$ cat config.mk
export PLATFORM = ihp-sg13g2
export DESIGN_NAME = digit_serial_adder_flat
export DESIGN_NICKNAME = d
export VERILOG_FILES = /design/src/rtl/digit_serial_adder_pkg.sv /design/src/rtl/digit_serial_adder_if.sv /design/src/rtl/digit_serial_adder_digit_adder.sv /design/src/rtl/digit_serial_adder.sv /design/src/flat_wrapper.sv
export SDC_FILE = /design/constraint.sdc
export NUM_CORES = 1
export LEC_CHECK = 0
export BUFFER_PORTS_ARGS = -buffer_cell sg13g2_buf_2
export CAP_MARGIN = 15
export CELL_PAD_IN_SITES_DETAIL_PLACEMENT = 1
export CELL_PAD_IN_SITES_GLOBAL_PLACEMENT = 1
export CORE_MARGIN = 20
export CORE_UTILIZATION = 39
export CTS_BUF_LIST = sg13g2_buf_4 sg13g2_buf_8
export DETAILED_ROUTE_END_ITERATION = 12
export PLACE_DENSITY = 0.75
export RECOVER_POWER = 50
export SLEW_MARGIN = 30
export SYNTH_ARGS = -nofsm -noshare
export SYNTH_HDL_FRONTEND = slang
export SYNTH_HIERARCHICAL = 1
export SYNTH_SLANG_ARGS = --single-unit
$ cat constraint.sdc
create_clock -name CLK -period 4.02 [get_ports CLK]
set_clock_uncertainty 0.2 [all_clocks]
set_input_delay 0.402 -clock CLK [delete_from_list [all_inputs] [get_ports CLK]]
set_output_delay 0.402 -clock CLK [all_outputs]
set_load 0.02 [all_outputs]
$ cat src/rtl/digit_serial_adder_pkg.sv
// Shared definitions for the digit-serial adder: FSM encoding and
// elaboration-time helpers for digit count and counter width.
package digit_serial_adder_pkg;

    typedef enum logic [1:0] {
        ST_IDLE = 2'd0,
        ST_RUN  = 2'd1,
        ST_FIN  = 2'd2
    } state_t;

    // Number of digits processed per operation.
    function automatic int num_digits(input int width, input int digit);
        return width / digit;
    endfunction

    // Digit counter width; never narrower than one bit so N=1 still has a counter.
    function automatic int cnt_width(input int n);
        return (n <= 1) ? 1 : $clog2(n);
    endfunction

endpackage

$ cat src/rtl/digit_serial_adder_if.sv
// Request/result bundle for the digit-serial adder.
// Handshake: START is honoured on a rising edge only while BUSY=0 (IDLE or
// FIN); A/B/CIN/SUB are sampled on that same edge. BUSY stays high for the N
// computing cycles, then DONE pulses for one cycle while SUM/CARRY/OVF show
// the new result. There is no backpressure: the result must be taken on DONE.
interface digit_serial_adder_if #(
    parameter int WIDTH = 16
);
    import digit_serial_adder_pkg::*;

    logic             START;
    logic [WIDTH-1:0] A;
    logic [WIDTH-1:0] B;
    logic             CIN;
    logic             SUB;
    logic             BUSY;
    logic             DONE;
    logic [WIDTH-1:0] SUM;
    logic             CARRY;
    logic             OVF;
    state_t           STATE;  // debug view of the controller state

    modport master (
        output START, A, B, CIN, SUB,
        input  BUSY, DONE, SUM, CARRY, OVF, STATE
    );

    modport slave (
        input  START, A, B, CIN, SUB,
        output BUSY, DONE, SUM, CARRY, OVF, STATE
    );

endinterface

$ cat src/rtl/digit_serial_adder_digit_adder.sv
// DIGIT-bit ripple chain of full-adder cells. Also exposes the carry into the
// top bit so the caller can form the two's-complement overflow flag.
module digit_adder #(
    parameter int DIGIT = 4
) (
    input  logic [DIGIT-1:0] a_i,
    input  logic [DIGIT-1:0] b_i,
    input  logic             cin_i,
    output logic [DIGIT-1:0] sum_o,
    output logic             cout_o,
    output logic             msb_cin_o
);

    logic [DIGIT:0] c;

    assign c[0] = cin_i;

    for (genvar k = 0; k < DIGIT; k++) begin : g_fa
        assign sum_o[k] = a_i[k] ^ b_i[k] ^ c[k];
        assign c[k+1]   = (a_i[k] & b_i[k]) | (c[k] & (a_i[k] ^ b_i[k]));
    end

    assign cout_o    = c[DIGIT];
    assign msb_cin_o = c[DIGIT-1];

endmodule

$ cat src/rtl/digit_serial_adder.sv
// Multi-cycle adder/subtractor: processes DIGIT bits per clock through one
// shared digit_adder, carrying between digits in a register. Subtraction is
// A + ~B + ~CIN, with the final carry inverted to report a borrow.
module digit_serial_adder
    import digit_serial_adder_pkg::*;
#(
    parameter int WIDTH = 16,
    parameter int DIGIT = 4
) (
    input logic           CLK,
    input logic           RST,
    digit_serial_adder_if.slave bus
);

    localparam int N  = num_digits(WIDTH, DIGIT);
    localparam int CW = cnt_width(N);
    localparam logic [CW-1:0] LAST = CW'(N - 1);

    state_t           state_q;
    logic [WIDTH-1:0] a_q, b_q;      // operand A and effective B
    logic [WIDTH-1:0] res_q, res_d;  // internal, partially built result
    logic [WIDTH-1:0] sum_q;         // visible result, only updated on FIN entry
    logic [CW-1:0]    cnt_q;
    logic             carry_q, sub_q, cout_q, ovf_q, busy_q, done_q;

    int               digit_base;
    logic [DIGIT-1:0] a_dig, b_dig, dsum;
    logic             dcout, dmsb;

    assign digit_base = int'(cnt_q) * DIGIT;

    // Select the current digit of each operand and merge its sum into the result.
    always_comb begin
        a_dig = a_q[digit_base +: DIGIT];
        b_dig = b_q[digit_base +: DIGIT];
        res_d = res_q;
        res_d[digit_base +: DIGIT] = dsum;
    end

    digit_adder #(.DIGIT(DIGIT)) u_digit (
        .a_i       (a_dig),
        .b_i       (b_dig),
        .cin_i     (carry_q),
        .sum_o     (dsum),
        .cout_o    (dcout),
        .msb_cin_o (dmsb)
    );

    // Controller, datapath registers and registered outputs.
    always_ff @(posedge CLK) begin
        if (RST) begin
            state_q <= ST_IDLE;
            a_q     <= '0;
            b_q     <= '0;
            res_q   <= '0;
            sum_q   <= '0;
            cnt_q   <= '0;
            carry_q <= 1'b0;
            sub_q   <= 1'b0;
            cout_q  <= 1'b0;
            ovf_q   <= 1'b0;
            busy_q  <= 1'b0;
            done_q  <= 1'b0;
        end else begin
            case (state_q)
                ST_IDLE, ST_FIN: begin
                    done_q <= 1'b0;
                    busy_q <= 1'b0;
                    state_q <= ST_IDLE;
                    if (bus.START) begin
                        a_q     <= bus.A;
                        b_q     <= bus.SUB ? ~bus.B : bus.B;
                        carry_q <= bus.SUB ? ~bus.CIN : bus.CIN;
                        sub_q   <= bus.SUB;
                        cnt_q   <= '0;
                        busy_q  <= 1'b1;
                        state_q <= ST_RUN;
                    end
                end
                ST_RUN: begin
                    res_q   <= res_d;
                    carry_q <= dcout;
                    cnt_q   <= cnt_q + CW'(1);
                    if (cnt_q == LAST) begin
                        sum_q   <= res_d;
                        cout_q  <= dcout ^ sub_q;
                        ovf_q   <= dmsb ^ dcout;
                        busy_q  <= 1'b0;
                        done_q  <= 1'b1;
                        state_q <= ST_FIN;
                    end
                end
                default: state_q <= ST_IDLE;
            endcase
        end
    end

    assign bus.BUSY  = busy_q;
    assign bus.DONE  = done_q;
    assign bus.SUM   = sum_q;
    assign bus.CARRY = cout_q;
    assign bus.OVF   = ovf_q;
    assign bus.STATE = state_q;

endmodule

$ cat src/flat_wrapper.sv
// flat-port wrapper written by rule: the top's interface ports become plain ports
module digit_serial_adder_flat import digit_serial_adder_pkg::*;
#(
    parameter int WIDTH = 16,
    parameter int DIGIT = 4
)
  (CLK, RST, bus_START, bus_A, bus_B, bus_CIN, bus_SUB, bus_BUSY, bus_DONE, bus_SUM, bus_CARRY, bus_OVF, bus_STATE);
  digit_serial_adder_if #(.WIDTH(WIDTH)) bus_i ();
  input logic CLK;
  input logic RST;
  input wire logic [$bits(bus_i.START)-1:0] bus_START;
  input wire logic [$bits(bus_i.A)-1:0] bus_A;
  input wire logic [$bits(bus_i.B)-1:0] bus_B;
  input wire logic [$bits(bus_i.CIN)-1:0] bus_CIN;
  input wire logic [$bits(bus_i.SUB)-1:0] bus_SUB;
  output wire logic [$bits(bus_i.BUSY)-1:0] bus_BUSY;
  output wire logic [$bits(bus_i.DONE)-1:0] bus_DONE;
  output wire logic [$bits(bus_i.SUM)-1:0] bus_SUM;
  output wire logic [$bits(bus_i.CARRY)-1:0] bus_CARRY;
  output wire logic [$bits(bus_i.OVF)-1:0] bus_OVF;
  output wire logic [$bits(bus_i.STATE)-1:0] bus_STATE;
  assign bus_i.START = bus_START;
  assign bus_i.A = bus_A;
  assign bus_i.B = bus_B;
  assign bus_i.CIN = bus_CIN;
  assign bus_i.SUB = bus_SUB;
  assign bus_BUSY = bus_i.BUSY;
  assign bus_DONE = bus_i.DONE;
  assign bus_SUM = bus_i.SUM;
  assign bus_CARRY = bus_i.CARRY;
  assign bus_OVF = bus_i.OVF;
  assign bus_STATE = bus_i.STATE;
  digit_serial_adder #(.WIDTH(WIDTH), .DIGIT(DIGIT)) u_core (.CLK(CLK), .RST(RST), .bus(bus_i));
endmodule
==> results of run 1 <==
==> through the flow <==
stage                     cells  worst slack, ns  util (%)
after global placement      515            1.854     46.97
after floorplan             450            2.100         -
final                       542            1.625     49.47
after detailed placement    515            1.684     46.97
after CTS                   542            1.656     49.75
after global routing        542            1.513     49.47
==> layout by cell type, fill, tap and decap left out, drive strengths merged, types with 7 or more instances in the layout <==
cell type,instances
inv,30
dfrbpq,70
a21oi,36
nand3,14
nand4,16
nor2,38
xor2,17
mux4,8
a21o,7
nor3,17
buf,111
o21ai,34
xnor2,10
tiehi,70
nand2,39
==> cells by family after synthesis <==
family,share of synthesized area (%)
AO/OA/AOI/OAI,12.39
other,0.1114
multiplexers,4.678
buffers and inverters,5.792
flip-flops,52.63
AND/OR/NAND/NOR,18.38
XOR/XNOR,6.015
==> power by group <==
group | internal (W) | switching (W)
Combinational | 0.0000571 | 0.0000825
Sequential | 0.000980 | 0.0000132
Clock | 0.000307 | 0.000195
Total | 0.00134 | 0.000291
==> layout make-up <==
cell class | instances | area, um^2
sequential | 70 | 3429
timing repair buffer | 94 | 747.5
tie | 70 | 508.0
fill | 1129 | 8109
inverter | 20 | 110.7
clock inverter | 10 | 54.43
clock buffer | 17 | 391.9
multi-input combinational | 261 | 2696
==> worst max-delay path by stage <==
stage	from	to	slack (ns)	cells after the start
detailed placement	u_core/cnt_q[0]$_SDFFE_PP0P_	u_core/bus.CARRY$_SDFFE_PP0P_	1.68	9
global placement	u_core/cnt_q[0]$_SDFFE_PP0P_	u_core/bus.OVF$_SDFFE_PP0P_	1.85	9
finish	u_core/cnt_q[0]$_SDFFE_PP0P_	u_core/bus.CARRY$_SDFFE_PP0P_	1.62	9
global route	u_core/cnt_q[0]$_SDFFE_PP0P_	u_core/bus.CARRY$_SDFFE_PP0P_	1.51	9
floorplan	u_core/cnt_q[0]$_SDFFE_PP0P_	u_core/bus.OVF$_SDFFE_PP0P_	2.10	10
CTS	u_core/cnt_q[0]$_SDFFE_PP0P_	u_core/bus.CARRY$_SDFFE_PP0P_	1.66	9
==> layer usage <==
metal	vias up	wire length, um	GRT usage, %
Metal1	1615	-	-
Metal2	1274	7110	16.42
Metal3	52	5229	9.308
Metal4	0	267	0
Metal5	-	0	0
==> sequential cells by signal (all words and copies together) (netlist names) <==
name,flops
u_core/a_q,16
u_core/b_q,16
u_core/bus.BUSY,1
u_core/bus.CARRY,1
u_core/bus.DONE,1
u_core/bus.OVF,1
u_core/bus.STATE,2
u_core/bus.SUM,16
u_core/carry_q,1
u_core/cnt_q,2
u_core/res_q,12
u_core/sub_q,1
==> cell usage after synthesis <==
master and count:
nor2_1 38, a221oi_1 2, o21ai_1 34, xnor2_1 10, nand2b_1 5, nand2_2 1, or2_1 1, xor2_1 17
a21oi_1 36, and2_1 3, buf_1 15, nand4_1 16, a22oi_1 5, nor4_1 2, mux4_1 8, nand3_1 14
dfrbpq_1 70, buf_8 1, a21o_1 7, nand2_1 38, nor3_1 17, nor2b_2 1, buf_2 10, nand2b_2 1
inv_1 19, buf_4 3, nand3b_1 1, nor2b_1 4, inv_2 1, tiehi 1
==> worst reg2reg max path, stage delays in order, from the launching register on <==
cell      delay [ns]
dfrbpq_1        0.28
buf_1           0.31
mux4_1          0.37
o21ai_1         0.27
a21o_1          0.20
a221oi_1        0.10
a21o_1          0.17
xnor2_1         0.11
nor4_1          0.16
a21o_1          0.12
==> flow_summary.toml, run 1 <==
[floorplanning]
coreArea_mm2 = 0.01605
die_w_um = 169.3
die_y_um = 169.3
dieArea_mm2 = 0.02865
nWellTaps = 0
initial_core_util_pct = 40.60
rows = 33
io_pins = 59

[synth]
ys_warn_count = 5
synth.distinct_cells = 30
yosysTopAreaCell = "dfrbpq_1"
synth_seq_cells = 70
synth_area_leaders = "dfrbpq_1, a21oi_1, o21ai_1"
synth_area_per_cell_um2 = 17.10
yosysSeqAreaShare_pct = 52.63
synth_top_area_share_pct = 52.63
syn_inst = 381
syn_area_mm2 = 0.006516

[worst_setup_path]
worstPathBufferInverterCount = 1
rrSetupSlack_ns = 1.62
max_stage_delay_ns = 0.36
path_class = "register to register"
worstPathMaxFanout = 8
timing.rr.end = "u_core/bus.CARRY$_SDFFE_PP0P_"
crit_chain = "buf_1, mux4_1, o21ai_1, a21o_1, a221oi_1, a21o_1, xnor2_1, nor4_1, a21o_1"
startpoint_type = "register"
crit_family = "compound AO/OA/AOI/OAI gates"
arrival_ns = 2.41
cp.required_ns = 4.04
worstSetupEndpointType = "register"
worstRegToRegCells = 9
crit_slowest_cell = "mux4_1"
path_common_cell = "a21o_1"
r2r-start = "u_core/cnt_q[0]$_SDFFE_PP0P_"

[clock_network]
cts_made_buffers = 17
cts_resized = 0
cts.sinks = 70
worstSkewPairLatency_ns = 0.33
cts_max_level = 4
clk_pin_slew_worst_paths_ns = 0.03
cts_buffer_depth = 2
cts_root_buffer = "buf_4"
cts_hold_buf = 0
tritoncts = "done"
cts_setup_buffers = 0

[detailed_routing]
wl_um = 12610
drt_pass1_iterations = 4
drt_iter0_markers = 131
wire_per_inst_um = 23.26
ant_nets = 0
vias = 2941
drc = 0
viasPerCell = 5.426

[outcome]
failed_checks = "fanout limit"
outcome = "finished, violations left"

[place]
placed_area_mm2 = 0.007537
place_hpwl_um = 9999
numPortBuffers = 58
gp_congestion = 0.5109

[sta]
setup_violations = 0
worst-slew-pin-transition_ns = 0.4069
fin_setup_tns_ns = 0
fin_hold_ws_ns = 0.03894
period_needed_ns = 2.395
rsz0062_at_grt = "no"
relSlewSlack_pct = 83.77
fmax_mhz = 417.5
maxSlewViolCount = 0
hold_viol = 0
drv_fanout = 1
fin_crit_sh_pct = 59.59

[cells_and_area]
area_delta_synth_final_pct = 21.83
design_area_mm2 = 0.007938
layout-drive-gt1-share_pct = 10.33
nNetsFinal = 571
n_antenna_cell = 0

[job]
drv_cap = 0

[global_routing]
grt_max_degree = 17
grt_pass1_vias = 3188
grt_use_total_pct = 6.219
overflow = 0
antenna_found_initial = 0
grt_pass1_wl_um = 20120

[power]
peakVddDrop_v = 0.003019
p_per_area_mw_per_mm2 = 206.0
power_w = 0.001635
p_leak_nw = 486.5

[worst_hold_path]
hold_start = "bus_A[12]"
min_to = "u_core/a_q[12]$_SDFFE_PP0P_"
hp-class = "input port to register"
worstHoldPathCells = 3
No activity file was read; power rests on OpenSTA's default activity.
==> run 2: changes to the inputs <==
PLACE_DENSITY = 0.78   (was 0.75)
clock period = 2.06 ns   (was 4.02 ns; I/O delays follow)
==> flow_summary.toml, run 2 (same netlist as run 1, synthesis figures left out) <==
[sta]
maxSlewViolCount = 0
fin_crit_sh_pct = 93.55
fmax_mhz = 518.9
period_needed_ns = 1.927
drv_fanout = 1
fin_setup_tns_ns = 0
setup_violations = 0
worst-slew-pin-transition_ns = 0.3742
relSlewSlack_pct = 85.08
hold_viol = 0
setup_slack_ns = 0.1329
rsz0062_at_grt = "no"
fin_hold_ws_ns = 0.05777

[global_routing]
grt_pass1_wl_um = 21860
overflow = 0
grt_pass1_vias = 3356
grt_max_degree = 17
grt_use_total_pct = 6.761
grtUsagemetal3_pct = 9.284
busiest_layer = "Metal2"
antenna_found_initial = 0
use_metal4_pct = 0
grt_use_metal2_pct = 18.95

[outcome]
failed_checks = "fanout limit"
outcome = "finished, violations left"

[clock_network]
cts_made_buffers = 17
cts_buffer_depth = 2
cts_setup_buffers = 0
cts_max_level = 4
cts_root_buffer = "buf_4"
worstSkewPairLatency_ns = 0.34
clk_pin_slew_worst_paths_ns = 0.03
cts.sinks = 70
tritoncts = "done"

[worst_setup_path]
r2r-start = "u_core/cnt_q[0]$_SDFFE_PP0P_"
crit_slowest_cell = "mux4_1"
rrSetupSlack_ns = 0.13
crit_family = "compound AO/OA/AOI/OAI gates"
worstPathMaxFanout = 8
arrival_ns = 1.95
timing.rr.end = "u_core/bus.OVF$_SDFFE_PP0P_"
worstPathBufferInverterCount = 0
crit_cells = 8
cp.required_ns = 2.08
path_class = "register to register"
path_common_cell = "a21o_1"
worstRegToRegCells = 8
worstSetupEndpointType = "register"
startpoint_type = "register"
max_stage_delay_ns = 0.32
crit_chain = "mux4_1, o21ai_1, a21o_1, a221oi_1, a21o_1, xnor2_1, nor4_1, a21o_1"

[detailed_routing]
wire_per_inst_um = 23.65
drt_iter0_markers = 131
wl_um = 13790
vias = 3130
drc = 0
viasPerCell = 5.369
drt_pass1_iterations = 4
ant_nets = 0

[power]
peakVddDrop_v = 0.006116
p_leak_nw = 457.1
p_per_area_mw_per_mm2 = 377.5

[place]
numPortBuffers = 58
gp_congestion = 0.5004
place_hpwl_um = 10310
place_ws_ns = 0.06950

[cells_and_area]
layout_commonest_cell = "tiehi"
nNetsFinal = 612
final_cell_mix = "tiehi, dfrbpq_1, buf_1"
multi_input_area_mm2 = 0.002696
num-fill-cells = 1083
area_delta_synth_final_pct = 32.30
layout-drive-gt1-share_pct = 9.949
seq_area_mm2 = 0.003431
n_antenna_cell = 0

[floorplanning]
rows = 33
nWellTaps = 0
io_pins = 59
coreArea_mm2 = 0.01605
die_w_um = 169.3
die_y_um = 169.3
dieArea_mm2 = 0.02865
initial_core_util_pct = 40.60

[worst_hold_path]
worstHoldPathCells = 4
hold_start = "bus_SUB"
hp-class = "input port to register"
min_to = "u_core/carry_q$_SDFFE_PP0P_"

[job]
drv_cap = 0
==> run 2: per-layer routing <==
metal   part of all wire (%)  wire, um
Metal2                    59      8201
Metal3                    40      5449
Metal4                  0.96       132
Metal5                 0.022         3
==> run 2: area by class of cell <==
cell class                 count  area share (%)
sequential                    70           39.80
inverter                      20           1.284
timing repair buffer         135           16.56
tie                           70           5.893
multi-input combinational    261           31.28
clock buffer                  17           4.546
clock inverter                10          0.6314
==> run 2: worst max path at each step <==
stage,end,start
2_1_floorplan,u_core/bus.OVF$_SDFFE_PP0P_,u_core/cnt_q[0]$_SDFFE_PP0P_
3_3_place_gp,u_core/bus.OVF$_SDFFE_PP0P_,u_core/cnt_q[0]$_SDFFE_PP0P_
3_5_place_dp,u_core/bus.OVF$_SDFFE_PP0P_,u_core/cnt_q[0]$_SDFFE_PP0P_
4_1_cts,u_core/bus.OVF$_SDFFE_PP0P_,u_core/cnt_q[0]$_SDFFE_PP0P_
5_1_grt,u_core/bus.OVF$_SDFFE_PP0P_,u_core/cnt_q[1]$_SDFFE_PP0P_
6_report,u_core/bus.OVF$_SDFFE_PP0P_,u_core/cnt_q[0]$_SDFFE_PP0P_
==> run 2: where the power goes <==
part	total (W)	internal (W)	switching, W
Clock	0.000985	0.000599	0.000386
Sequential	0.00194	0.00191	0.0000270
Combinational	0.000329	0.000158	0.000171
==> run 2: worst register-to-register path: cells and delay by family (launching register included) <==
| kind | cells | stage delay (ns) |
|---|---|---|
| AND/OR/NAND/NOR | 1 | 0.13 |
| XOR/XNOR | 1 | 0.11 |
| multiplexers | 1 | 0.32 |
| AO/OA/AOI/OAI | 5 | 0.79 |
| flip-flops | 1 | 0.27 |
==> run 2: stage by stage <==
| step | std cells | total power [W] | utilization [%] | cell area (um^2) |
|---|---|---|---|---|
| 3_5_place_dp | 514 | 0.002230 | 46.96 | 7535 |
| 6_report | 583 | 0.003254 | 53.72 | 8620 |
| 5_1_grt | 583 | 0.003369 | 53.72 | 8620 |
| 4_1_cts | 583 | 0.003277 | 54.01 | 8667 |
| 2_1_floorplan | 450 | 0.002146 | - | 7016 |
| 3_3_place_gp | 514 | 0.002221 | 46.96 | 7535 |
==> run 2: repair_timing <==
| item | CTS | global route |
|---|---|---|
| hold endpoints to repair | 40 | 0 |
| resized for setup | 0 | 1 |
| setup endpoints to repair | 0 | 2 |
| hold buffers | 42 | 0 |
==> run 3: changes to the inputs <==
REMOVE_ABC_BUFFERS = 1   (was unset)
==> flow_summary.toml, run 3 (same netlist as run 1, synthesis figures left out) <==
[outcome]
outcome = "finished, violations left"
failed_checks = "fanout limit"

[sta]
setup_violations = 0
fin_crit_sh_pct = 92.75
maxSlewViolCount = 0
fin_setup_tns_ns = 0
worst-slew-pin-transition_ns = 0.2964
fmax_mhz = 523.4
period_needed_ns = 1.911
drv_fanout = 1
hold_viol = 0
rsz0062_at_grt = "no"
relSlewSlack_pct = 88.18

[clock_network]
clk_pin_slew_worst_paths_ns = 0.03
tritoncts = "done"
worstSkewPairLatency_ns = 0.34
cts.sinks = 70
cts_root_buffer = "buf_4"
cts_buffer_depth = 2
cts_made_buffers = 17
cts_max_level = 4

[detailed_routing]
vias = 3144
viasPerCell = 5.329
wl_um = 13810
wl_metal2_um = 8031
routed-wl-metal3_um = 5293
drt_iter0_markers = 174
ant_nets = 0
drt_pass1_iterations = 4
wl_metal4_um = 479
wire_per_inst_um = 23.41
drc = 0

[global_routing]
grt_use_total_pct = 6.741
grt_pass1_wl_um = 21850
grt_pass1_vias = 3401
overflow = 0
antenna_found_initial = 0
grt_max_degree = 17

[floorplanning]
die_y_um = 169.3
die_w_um = 169.3
coreArea_mm2 = 0.01605
dieArea_mm2 = 0.02865
initial_core_util_pct = 40.60
nWellTaps = 0
rows = 33
io_pins = 59

[cells_and_area]
layoutNonFillerInstCount = 590
layout_commonest_cell = "tiehi"
final_cell_mix = "tiehi, dfrbpq_1, buf_1"
num-fill-cells = 1081
area_delta_synth_final_pct = 33.05
design_area_mm2 = 0.008669
seq_area_mm2 = 0.003431
multi_input_area_mm2 = 0.002696
nNetsFinal = 619
n_antenna_cell = 0
layout-drive-gt1-share_pct = 9.661

[worst_setup_path]
crit_slowest_cell = "mux4_1"
crit_cells = 8
path_common_cell = "a21o_1"
crit_chain = "mux4_1, o21ai_1, a21o_1, a221oi_1, a21o_1, xnor2_1, nor4_1, a21o_1"
rrSetupSlack_ns = 0.15
crit_end = "u_core/bus.OVF$_SDFFE_PP0P_"
worstPathMaxFanout = 6
cp.required_ns = 2.08
r2r-start = "u_core/cnt_q[0]$_SDFFE_PP0P_"
crit_start = "u_core/cnt_q[0]$_SDFFE_PP0P_"
worstRegToRegCells = 8
worstSetupEndpointType = "register"
timing.rr.end = "u_core/bus.OVF$_SDFFE_PP0P_"
startpoint_type = "register"
path_class = "register to register"
arrival_ns = 1.93
crit_family = "compound AO/OA/AOI/OAI gates"
max_stage_delay_ns = 0.32
worstPathBufferInverterCount = 0

[place]
place_hpwl_um = 10370
dp.cells = 519
numPortBuffers = 58
placed_area_mm2 = 0.007568
gp_congestion = 0.5217

[power]
p_int_w = 0.002673
seqPwrFrac_pct = 59.6
p_leak_nw = 455.8
peakVddDrop_v = 0.007914
p_per_area_mw_per_mm2 = 375.2
power_w = 0.003253
switching_share_pct = 17.82
p_clk_share_pct = 30.2
p_sw_w = 0.0005797
power_frac_comb_pct = 10.2

[worst_hold_path]
hp-class = "input port to register"

[job]
drv_cap = 0
==> run 3: changes by cell type in the layout (fill, tap and decap cells not counted), sizes merged <==
cell / previous run / this run
buf: 110 / 117
==> run 3: worst min-delay path by stage <==
stage,start,endpoint,slack [ns],cells after the start
2_1_floorplan,RST,u_core/a_q[0]$_SDFFE_PP0P_,0.06,1
3_3_place_gp,u_core/res_q[9]$_SDFFE_PP0P_,u_core/bus.SUM[9]$_SDFFE_PP0P_,0.08,2
3_5_place_dp,u_core/res_q[3]$_SDFFE_PP0P_,u_core/bus.SUM[3]$_SDFFE_PP0P_,0.09,2
4_1_cts,bus_CIN,u_core/carry_q$_SDFFE_PP0P_,0.05,4
5_1_grt,bus_CIN,u_core/carry_q$_SDFFE_PP0P_,0.05,4
6_report,bus_CIN,u_core/carry_q$_SDFFE_PP0P_,0.04,4
==> run 3: tightest hold or removal path, stage by stage <==
cell	delay, ns
buf_2	0.06
xor2_1	0.09
a22oi_1	0.10
a21oi_1	0.08
==> run 3: routing by layer <==
metal	GRT usage (%)	share of wire [%]
Metal4	0.3362	3.5
Metal2	18.49	58
Metal3	9.308	38
Metal5	0	0.029
==> run 3: power groups by stage <==
stage	logic, W	registers [W]	clock network (W)
after detailed placement	0.000273	0.00196	0
after global routing	0.000366	0.00194	0.00106
after global placement	0.000263	0.00196	0
final	0.000332	0.00194	0.000982
after CTS	0.000328	0.00194	0.00101
after floorplan	0.000169	0.00195	0
==> run 3: layout make-up <==
cell class / instances / share of cell area [%]
clock inverters: 10 / 0.6279
inverters: 20 / 1.277
tie cells: 70 / 5.860
clock buffers: 17 / 4.521
repair buffers: 142 / 17.04
multi-input cells: 261 / 31.10
flip-flops and latches: 70 / 39.58
==> run 3: stage by stage <==
stage	util [%]	setup WS, ns	hold WS [ns]
after floorplan	-	0.06338	0.05872
after global placement	47.16	0.1777	0.08178
after detailed placement	47.16	0.04104	0.08696
after CTS	54.22	0.01984	0.05111
after global routing	54.03	0.008653	0.05056
final	54.03	0.1493	0.03626
==> run 3: what timing repair did <==
action / in CTS / in global routing
hold endpoints to repair: 39 / 0
hold buffers: 42 / 0
setup buffers: 0 / 2
endpoints found under the setup margin: 0 / 2
gates resized for setup: 0 / 2
